### src/rtl/led_shift_chain.sv
// LED shift chain: a WIDTH-stage register fed from a synchronised push-button
// input, stepping once per DIV clock cycles in one of four modes
// (shift-left, shift-right, rotate-left, broadcast). A parallel load overrides
// everything and restarts the step divider. hold freezes the LEDs only; the
// divider and tick keep running.
module led_shift_chain #(
  parameter int unsigned WIDTH       = 8,
  parameter int unsigned DIV         = 125000000,
  parameter int unsigned SYNC_STAGES = 2
) (
  input  logic             clk,
  input  logic             rst_n,
  input  logic             din,
  input  logic [1:0]       mode,
  input  logic             hold,
  input  logic             load,
  input  logic [WIDTH-1:0] load_val,
  output logic [WIDTH-1:0] leds,
  output logic             tick
);

  localparam logic [31:0] CNT_LAST = 32'(DIV - 1);

  localparam logic [1:0] MODE_SHL = 2'b00;
  localparam logic [1:0] MODE_SHR = 2'b01;
  localparam logic [1:0] MODE_ROL = 2'b10;
  localparam logic [1:0] MODE_BC  = 2'b11;

  logic [SYNC_STAGES-1:0] sync_q, sync_d;
  logic [31:0]            cnt_q, cnt_d;
  logic [WIDTH-1:0]       leds_q, leds_d;
  logic                   tick_q, tick_d;
  logic                   din_s;
  logic                   strobe;

  assign din_s  = sync_q[SYNC_STAGES-1];
  assign strobe = (cnt_q == CNT_LAST);

  // Synchroniser: din enters at bit 0 and leaves as din_s at the top bit.
  always_comb begin
    sync_d = {sync_q[SYNC_STAGES-2:0], din};
  end

  // Step divider: wraps at DIV-1 and restarts from zero on a parallel load.
  // With DIV=1 the count stays at 0, so the strobe is high every cycle.
  always_comb begin
    cnt_d = cnt_q + 32'd1;
    if (load || strobe) begin
      cnt_d = '0;
    end
  end

  // tick is the strobe delayed one cycle, so a step and the rising tick share
  // an edge. A step coinciding with a load is discarded, but tick still
  // reflects the strobe that occurred.
  always_comb begin
    tick_d = strobe;
  end

  // Chain update, priority load > hold > step. mode is only looked at here,
  // so a mode change between steps takes effect on the next step.
  always_comb begin
    leds_d = leds_q;
    if (load) begin
      leds_d = load_val;
    end else if (strobe && !hold) begin
      case (mode)
        MODE_SHL: leds_d = {leds_q[WIDTH-2:0], din_s};
        MODE_SHR: leds_d = {din_s, leds_q[WIDTH-1:1]};
        MODE_ROL: leds_d = {leds_q[WIDTH-2:0], leds_q[WIDTH-1]};
        MODE_BC:  leds_d = {WIDTH{din_s}};
        default:  leds_d = leds_q;
      endcase
    end
  end

  // State registers; reset clears everything, including synchroniser flops,
  // so no progress survives a reset.
  always_ff @(posedge clk or negedge rst_n) begin
    if (!rst_n) begin
      sync_q <= '0;
      cnt_q  <= '0;
      leds_q <= '0;
      tick_q <= 1'b0;
    end else begin
      sync_q <= sync_d;
      cnt_q  <= cnt_d;
      leds_q <= leds_d;
      tick_q <= tick_d;
    end
  end

  assign leds = leds_q;
  assign tick = tick_q;

endmodule
### config.mk
export PLATFORM = asap7
export DESIGN_NAME = led_shift_chain
export DESIGN_NICKNAME = d
export VERILOG_FILES = /design/src/rtl/led_shift_chain.sv
export SDC_FILE = /design/constraint.sdc
export NUM_CORES = 1
export LEC_CHECK = 0
export BUFFER_PORTS_ARGS = -buffer_cell BUFx2_ASAP7_75t_R
export CAP_MARGIN = 20
export CORE_MARGIN = 0.75
export CORE_UTILIZATION = 50
export CORNER = TC
export DETAILED_ROUTE_END_ITERATION = 7
export GPL_TIMING_DRIVEN = 0
export PLACE_DENSITY = 0.73
export SYNTH_ARGS = -nofsm -noshare
export SYNTH_HDL_FRONTEND = slang
export SYNTH_SLANG_ARGS = --single-unit
### constraint.sdc
# times in ps, capacitances in fF
create_clock -name clk -period 806 [get_ports clk]
set_clock_uncertainty 20 [all_clocks]
set_input_delay 120.9 -clock clk [delete_from_list [all_inputs] [get_ports clk]]
set_output_delay 120.9 -clock clk [all_outputs]
set_load 0.5 [all_outputs]
# After elaboration in Yosys (flattened, before gate mapping)
# Cells that the tools add are included.
op_classes:
  reduce_logical: 5
  eq_ne: 4
  addsub: 1
  mux: 4
op_table:
  columns: ["cell", "count"]
  rows:
  - ["$add 32x1->32 const B", 1]
  - ["$eq 32x27->1 const B", 1]
  - ["$mux 32", 1]
  - ["$pmux 8 s4", 1]
  - ["$mux 8", 2]
  - ["$eq 2x2->1 const B", 2]
  - ["$eq 2x1->1 const B", 1]
  - ["$logic_not 2->1", 1]
  - ["$reduce_bool 2->1", 1]
  - ["$logic_and 1x1->1", 1]
  - ["$logic_not 1->1", 1]
  - ["$logic_or 1x1->1", 1]
totals:
  register_bits: 43
  out_inout_bits: 9
  wordCells: 18
  inputBits: 15

# Depth between registers and ports, before layout
# Gate-level depths: netlist of run 1.
depth:
  word_depth: 4
  depth_mapped: 7
  mapped_depth_nobuf: 5

# Least setup slack after synthesis of run 1
# No wires, ideal clock.
synth_timing:
  path_type: "reg2reg"
  start: "register cnt_q[0]"
  end: "register cnt_q[19]"
  path_stages_with_launch: 8
  setup_ps: 18.5
  n_path_buf: 2
  arrival_ps: 290.6
  period_less_slack_ps: 329.1
  slack_ps: 476.9
  required_ps: 767.5
  cell_sequence: "DFFASRHQNx1 -> OR3x1 -> BUFx6f -> OR4x1 -> BUFx3 -> OR4x1 -> XOR2x2 -> AND2x4"
synth_via:
  elab_chain_cells: 3
  elab_cells_between_ends: 4
  cone_classes: "add/sub (1); eq/ne (1); mux (1); reduce/logical (1)"
synth_rtl:
  columns: ["item", "line_no", "text"]
  rows:
  - ["start, declared", "30", "logic [31:0] cnt_q, cnt_d;"]
  - ["start signal, assigned", "87", "cnt_q <= cnt_d;"]
  - ["parallel branches: the longest is 2 deep, another holds $add 32x1->32", null, null]
  - ["$mux 32 *", "48", "if (load || strobe) begin"]
  - ["via cnt_d[19]", "30", null]
# Mark *: on every way through the listed nets, which the timed path passes.
# A chain may end at the register's enable or synchronous reset.

# Worst setup path in the final report of run 1
layout_timing:
  start: "register cnt_q[5]"
  end: "register cnt_q[19]"
# Same word-level chain as after synthesis.

==> flow_metrics.py, run 1 <==
metrics = {
    "cts": {
        "cts.path.max_buffers": 2,
        "cts_htree_levels": 2,
        "tritoncts": "built",
        "cts.clk_slew.worst_paths_ps": 43,
        "post-cts-setup-buffer-count": 0,
        "holdBufCountCts": 0,
        "cts_buffers": 5,
        "cts-resized-gates": 0,
        "clock-sinks": 43,
        "root_buffer": "BUFx2",
        "clock_latency_ps": 56,
    },
    "synthesis": {
        "yosysUniqueCellTypes": 31,
        "yosys_warnings": 1,
        "mappedNetlistArea_um2": 36.4,
        "ys_seq_area_share_pct": 44.8,
        "syn_avg_cell_area_um2": 0.148,
        "ys_ff_latch": 43,
        "synthesis.instances": 245,
    },
    "detailed_routing": {
        "drtAntennaViolNets": 0,
        "first_pass_iters": 3,
        "drtIter0Drc": 74,
        "m2_length_um": 233,
        "routed_wl_um": 613,
        "m4_length_um": 44,
        "via_per_inst": 6.53,
        "dr_wl_m3_um": 318,
        "wire_per_inst_um": 1.61,
        "vias": 2481,
        "remaining_drc_errors": 0,
    },
    "worst_setup_path": {
        "critical_path_class": "flip-flop to flip-flop",
        "startpoint_type": "flip-flop",
        "worstPathMaxFanout": 9,
        "cp_cell_sequence": "OR4x1, OR4x1, BUFx3, OR4x1, XOR2x2, AND2x4",
        "arrival_ps": 374,
        "cpMostUsedCell": "OR4x1",
        "critical_path.endpoint_type": "flip-flop",
        "cpMaxStageDelayCell": "DFFASRHQNx1",
        "slowest_delay_ps": 84,
        "required_ps": 826,
    },
    "cells_and_area": {
        "synthToLayoutAreaGrowth_pct": 16.3,
        "final_area_um2": 42.3,
        "final_nets": 332,
        "seq_area_um2": 16.3,
        "nFillCells": 378,
        "drive_gt1_share_pct": 29.6,
        "multiInputGateArea_um2": 17.8,
        "fin_util_pct": 59.6,
        "antenna_cells": 0,
    },
    "timing": {
        "rsz0062_at_grt": "false",
        "min_period_ps": 354,
        "setup_viol": 0,
        "worst_slew_pin_slew_ps": 186,
        "fin_crit_sh_pct": 43.9,
        "drv_slew": 0,
        "hold_violations": 0,
        "max_clock_freq_mhz": 2830,
        "relSlewSlack_pct": 42.0,
        "tns_ps": 0,
    },
    "die": {
        "coreArea_um2": 71.0,
        "die_w_um": 10.0,
        "initial_core_util_pct": 51.2,
        "ioPinCount": 24,
        "die_area_um2": 101,
        "fp-row-count": 31,
        "fp.dieH_um": 10.0,
    },
    "power": {
        "p_sw_mw": 0.0324,
        "power_mw": 0.0887,
        "power.leakage_nw": 27.3,
        "p_clk_share_pct": 33.4,
        "power_density_nw_per_um2": 2100,
        "power.share.sequential_pct": 48.0,
        "combPwrFrac_pct": 18.6,
        "switching_share_pct": 36.5,
        "ir_worst_vdd_mv": 0.725,
        "intPower_mw": 0.0563,
    },
    "global_route": {
        "gr-total-overflow": 0,
        "grt_pass1_wl_mm": 1.01,
        "grt_pass1_vias": 2308,
        "grt_use_total_pct": 7.79,
        "grt_start_max_net_pins": 44,
    },
    "placement": {
        "placed_area_um2": 41.7,
        "routabilityCongestion": 0.569,
        "io_buffers": 23,
        "dpl.hpwl_um": 451,
    },
    "status": {
        "outcome": "finished clean",
    },
    "job": {
        "drv_cap": 0,
    },
    "hold_path": {
        "hp-class": "flip-flop to flip-flop",
    },
}
-- cell usage in the layout (no fill, tap or decap), types with 8 or more instances in the layout --
cell type	Yosys	routed
INVx1	27	27
OAI21x1	14	14
TIEHIx1	1	43
OR4x1	15	15
OR3x1	22	22
DFFASRHQNx1	43	43
NAND2x1	15	15
OR2x2	13	13
AND2x2	8	8
AO211x2	8	8
OA211x2	8	8
BUFx2	6	34
AND3x1	20	20
-- cells by family after synthesis --
| kind of cell | count (synthesis) | synth area share [%] |
|---|---|---|
| flops | 43 | 44.8 |
| buf+inv | 38 | 6.13 |
| compound gates | 43 | 16.2 |
| xor+xnor | 7 | 3.09 |
| other cells | 1 | 0.120 |
| simple gates | 113 | 29.7 |
-- path summary, 6_finish.rpt --
path                                            end  depth (start not counted)  slack, ps                 from
worst max register to register  cnt_q[19]$_DFF_PN0_                          6        452   cnt_q[5]$_DFF_PN0_
worst max-delay path            cnt_q[19]$_DFF_PN0_                          6        452   cnt_q[5]$_DFF_PN0_
worst min-delay path            sync_q[1]$_DFF_PN0_                          1         22  sync_q[0]$_DFF_PN0_
worst min register to register  sync_q[1]$_DFF_PN0_                          1         22  sync_q[0]$_DFF_PN0_
max in group asynchronous       leds[1]$_DFFE_PN0P_                          1        653                rst_n
min in group asynchronous       cnt_q[24]$_DFF_PN0_                          1         75                rst_n
-- area by class of cell --
cell class              count  share of cell area (%)
multi-input cells         163                    42.1
tie cells                  43                    4.45
flip-flops and latches     43                    38.6
clock buffers               5                   0.862
well taps                  62                    4.28
plain buffers              11                    2.48
repair buffers             23                    3.97
clock inverters             3                   0.552
inverters                  27                    2.79
-- flip-flops by register name (all words and copies together), names as in the netlist --
| signal | flops |
|---|---|
| leds | 8 |
| sync_q | 2 |
| tick | 1 |
| cnt_q | 32 |
-- layer usage --
layer	track usage (%)	part of all wire, %
M7	0	0
M5	1.92	2.8
M4	2.00	7.2
M6	0	0
M3	16.3	52
M2	17.7	38
-- synth_stat cells, drive strengths merged --
library cell  number  area share (%)
DFFASRHQN         43              45
INV               27             3.2
AND3              22             5.4
OR3               22             5.3
NAND2             15             3.6
OR4               15             4.2
OAI21             14             4.5
OR2               13             3.1
BUF               11             2.9
AND2               9             2.3
AO211              8             5.1
OA211              8             2.6
NOR2               7             1.8
AO32               6             1.9
XOR2               6             2.6
AND5               4             1.8
OA21               3            0.84
OR5                3            0.96
AO21               2            0.48
NOR3               2            0.88
AND4               1            0.28
AOI21              1            0.32
AOI22              1            0.40
TIEHI              1            0.12
XNOR2              1            0.44
-- critical path, delay by kind of cell, from the launching register on --
family | cells | cell delay (ps)
DFF | 1 | 84
buffers and inverters | 1 | 26
and+or+nand+nor | 4 | 165
xor gates and xnor gates | 1 | 40
-- power by group through the flow --
stage / registers (mW) / clock network, mW / logic, mW
after floorplan: 0.0437 / 0 / 0.0116
after CTS: 0.0426 / 0.0303 / 0.0165
after detailed placement: 0.0441 / 0 / 0.0165
after global placement: 0.0441 / 0 / 0.0164
after global routing: 0.0427 / 0.0321 / 0.0175
final: 0.0426 / 0.0297 / 0.0165
-- stage by stage --
| stage | instances | worst slack, ps | hold slack, ps |
|---|---|---|---|
| 2_1_floorplan | 287 | 477 | 26.6 |
| 3_3_place_gp | 372 | 465 | 27.0 |
| 3_5_place_dp | 372 | 465 | 28.4 |
| 4_1_cts | 380 | 454 | 22.4 |
| 5_1_grt | 380 | 445 | 26.5 |
| 6_report | 380 | 452 | 22.4 |
Note: power is estimated with default switching activity, not from simulation.
==> run 2, diff against run 1 <==
ABC_AREA = 1   (was unset)
PLACE_DENSITY = 0.72   (was 0.73)
clock period = 350 ps   (was 806 ps; I/O delays follow)
==> flow_metrics.py, run 2 <==
metrics = {
    "worst_setup_path": {
        "startpoint_type": "flip-flop",
        "reg2reg_to": "cnt_q[29]$_DFF_PN0_",
        "reg2reg_depth": 10,
        "arrival_ps": 339,
        "critical_path.endpoint_type": "flip-flop",
        "r2r-start": "cnt_q[16]$_DFF_PN0_",
        "reg2reg_slack_ps": 30,
        "required_ps": 370,
        "critical_path_class": "flip-flop to flip-flop",
        "worstPathMaxFanout": 10,
    },
    "cells_and_area": {
        "largest_register_ffs": 32,
        "synthToLayoutAreaGrowth_pct": 13.6,
        "final_area_um2": 53.8,
        "final_nets": 440,
        "drive_gt1_share_pct": 23.5,
        "layout_commonest_cell": "NOR2x1",
        "final_cells": 496,
        "fin_util_pct": 58.5,
        "antenna_cells": 0,
        "final_cell_mix": "64 x NOR2x1, 59 x NAND2x1, 44 x INVx1, 43 x DFFASRHQNx1, 43 x TIEHIx1",
        "top_register": "cnt_q",
    },
    "placement": {
        "io_buffers": 22,
        "dp_cells": 486,
        "dpl_worst_slack_ps": 36.8,
        "routabilityCongestion": 0.605,
        "placed_area_um2": 52.8,
        "dpl.hpwl_um": 674,
    },
    "job": {
        "drv_cap": 0,
    },
    "cts": {
        "cts-resized-gates": 0,
        "cts_htree_levels": 2,
        "clock_latency_ps": 56,
        "root_buffer": "BUFx2",
        "cts.path.max_buffers": 2,
        "cts_buffers": 5,
        "cts.clk_slew.worst_paths_ps": 40,
        "clock-sinks": 43,
        "tritoncts": "built",
    },
    "detailed_routing": {
        "remaining_drc_errors": 0,
        "first_pass_iters": 2,
        "m2_length_um": 321,
        "dr_wl_m3_um": 456,
        "routed_wl_um": 861,
        "m4_length_um": 70,
        "drtIter0Drc": 31,
        "drtAntennaViolNets": 0,
        "via_per_inst": 6.21,
        "wire_per_inst_um": 1.74,
        "vias": 3078,
    },
    "synthesis": {
        "syn_avg_cell_area_um2": 0.134,
        "ys_ff_latch": 43,
        "synthArstFlopShare_pct": 100,
        "synth_top_area_share_pct": 34.4,
        "synth.most_common_cell": "NOR2x1",
        "yosysUniqueCellTypes": 29,
        "synth.top_cells.by_area": "DFFASRHQNx1 34%, NOR2x1 12%, NAND2x1 11%, OAI21x1 5.7%, NOR2x2 4.6%",
        "ys_seq_area_share_pct": 34.4,
        "synthesis.instances": 352,
        "synth_area_leader_cell": "DFFASRHQNx1",
        "yosys_warnings": 1,
        "synthFlopType": "DFFASRHQNx1",
        "synthTopCellsByCount": "64 x NOR2x1, 59 x NAND2x1, 44 x INVx1, 43 x DFFASRHQNx1, 23 x OAI21x1",
        "mappedNetlistArea_um2": 47.3,
    },
    "timing": {
        "min_period_ps": 320,
        "relSlewSlack_pct": 37.9,
        "setup_viol": 0,
        "rsz0062_at_grt": "false",
        "worst_slew_pin_slew_ps": 199,
        "max_clock_freq_mhz": 3130,
        "drv_slew": 0,
        "fin_crit_sh_pct": 91.4,
        "hold_violations": 0,
        "final.setup.worst_slack_ps": 30.1,
        "tns_ps": 0,
    },
    "hold_path": {
        "holdPathEnd": "sync_q[0]$_DFF_PN0_",
        "min_path_cells": 3,
        "hp-class": "primary input to flip-flop",
        "min_from": "din",
    },
    "power": {
        "power.leakage_nw": 36.6,
        "power_density_nw_per_um2": 4420,
        "ir_worst_vdd_mv": 1.47,
    },
    "die": {
        "ioPinCount": 24,
        "coreArea_um2": 91.9,
        "fp.dieH_um": 11.2,
        "die_area_um2": 126,
        "initial_core_util_pct": 51.5,
        "die_w_um": 11.2,
        "fp-row-count": 35,
    },
    "global_route": {
        "grt_pass1_vias": 3066,
        "grt_pass1_wl_mm": 1.43,
        "grt_use_total_pct": 8.95,
        "gr-total-overflow": 0,
        "grt_start_max_net_pins": 44,
    },
    "status": {
        "outcome": "finished clean",
    },
}
-- run 2: cell types whose count changed in the layout (fill, tap and decap cells not counted), moves of 15 or more --
| cell | change |
|---|---|
| OR4x1 | -15 |
| OR3x1 | -20 |
| INVx1 | +17 |
| NAND2x1 | +44 |
| NOR2x1 | +58 |
| AND3x1 | -17 |
-- run 2: logic make-up after synthesis --
kind of cell              count (synthesis)  synth area share, %
and+or+nand+nor                         194                 42.8
buffers and inverters                    60                 8.07
AOI/OAI and AO/OA                        47                 12.3
DFF                                      43                 34.4
xor gates and xnor gates                  7                 2.37
other                                     1               0.0924
-- run 2: per-stage QoR --
| step | power (mW) | hold slack, ps |
|---|---|---|
| after floorplan | 0.140 | 11.3 |
| after global placement | 0.154 | 28.0 |
| after detailed placement | 0.155 | 28.7 |
| after CTS | 0.239 | 2.04 |
| after global routing | 0.246 | 0.0606 |
| final | 0.238 | 3.06 |
-- run 2: critical path, stage by stage (launching register included) --
cell and delay, ps:
DFFASRHQNx1 90, NOR2x2 31, INVx2 13, NOR2x1 12, NAND2x1 22, NOR2x1 15, AOI21x1 15, BUFx6f 27
BUFx12f 25, OAI21x1 17, NOR2x2 11
-- run 2: what timing repair did --
action	in CTS	in global routing
hold buffers	2	0
endpoints found under the hold margin	1	0
setup buffers	0	0
-- run 2: worst max path at each step --
stage,start,endpoint,slack (ps),cells past startpoint
2_1_floorplan,cnt_q[16]$_DFF_PN0_,cnt_q[27]$_DFF_PN0_,62,10
3_3_place_gp,cnt_q[16]$_DFF_PN0_,cnt_q[30]$_DFF_PN0_,40,10
3_5_place_dp,cnt_q[16]$_DFF_PN0_,cnt_q[30]$_DFF_PN0_,37,10
4_1_cts,cnt_q[16]$_DFF_PN0_,cnt_q[24]$_DFF_PN0_,30,10
5_1_grt,cnt_q[16]$_DFF_PN0_,cnt_q[24]$_DFF_PN0_,15,10
6_report,cnt_q[16]$_DFF_PN0_,cnt_q[29]$_DFF_PN0_,30,10
-- run 2: metal layers --
| layer | up-vias | part of all wire [%] | global-route usage (%) |
|---|---|---|---|
| M2 | 1723 | 37 | 20.3 |
| M5 | 0 | 1.5 | 1.38 |
| M4 | 15 | 8.1 | 2.17 |
| M7 | - | 0 | 0 |
| M6 | 0 | 0 | 0 |
| M1 | 1209 | - | - |
| M3 | 131 | 53 | 19.4 |
-- run 2: final cells by class --
class	instances	area, µm²
Fill cell	521	38.1
Multi-Input combinational cell	248	27.2
Sequential cell	43	16.3
Inverter	51	2.33
Tap cell	70	2.04
Tie cell	43	1.88
Timing Repair Buffer	24	1.75
Buffer	9	1.49
Clock buffer	7	0.744
Clock inverter	1	0.0729
-- run 2: report_power, final --
group	total (mW)	switching, mW	internal, mW
registers	0.0965	0.00276	0.0937
clock network	0.0863	0.0490	0.0373
logic	0.0550	0.0346	0.0204
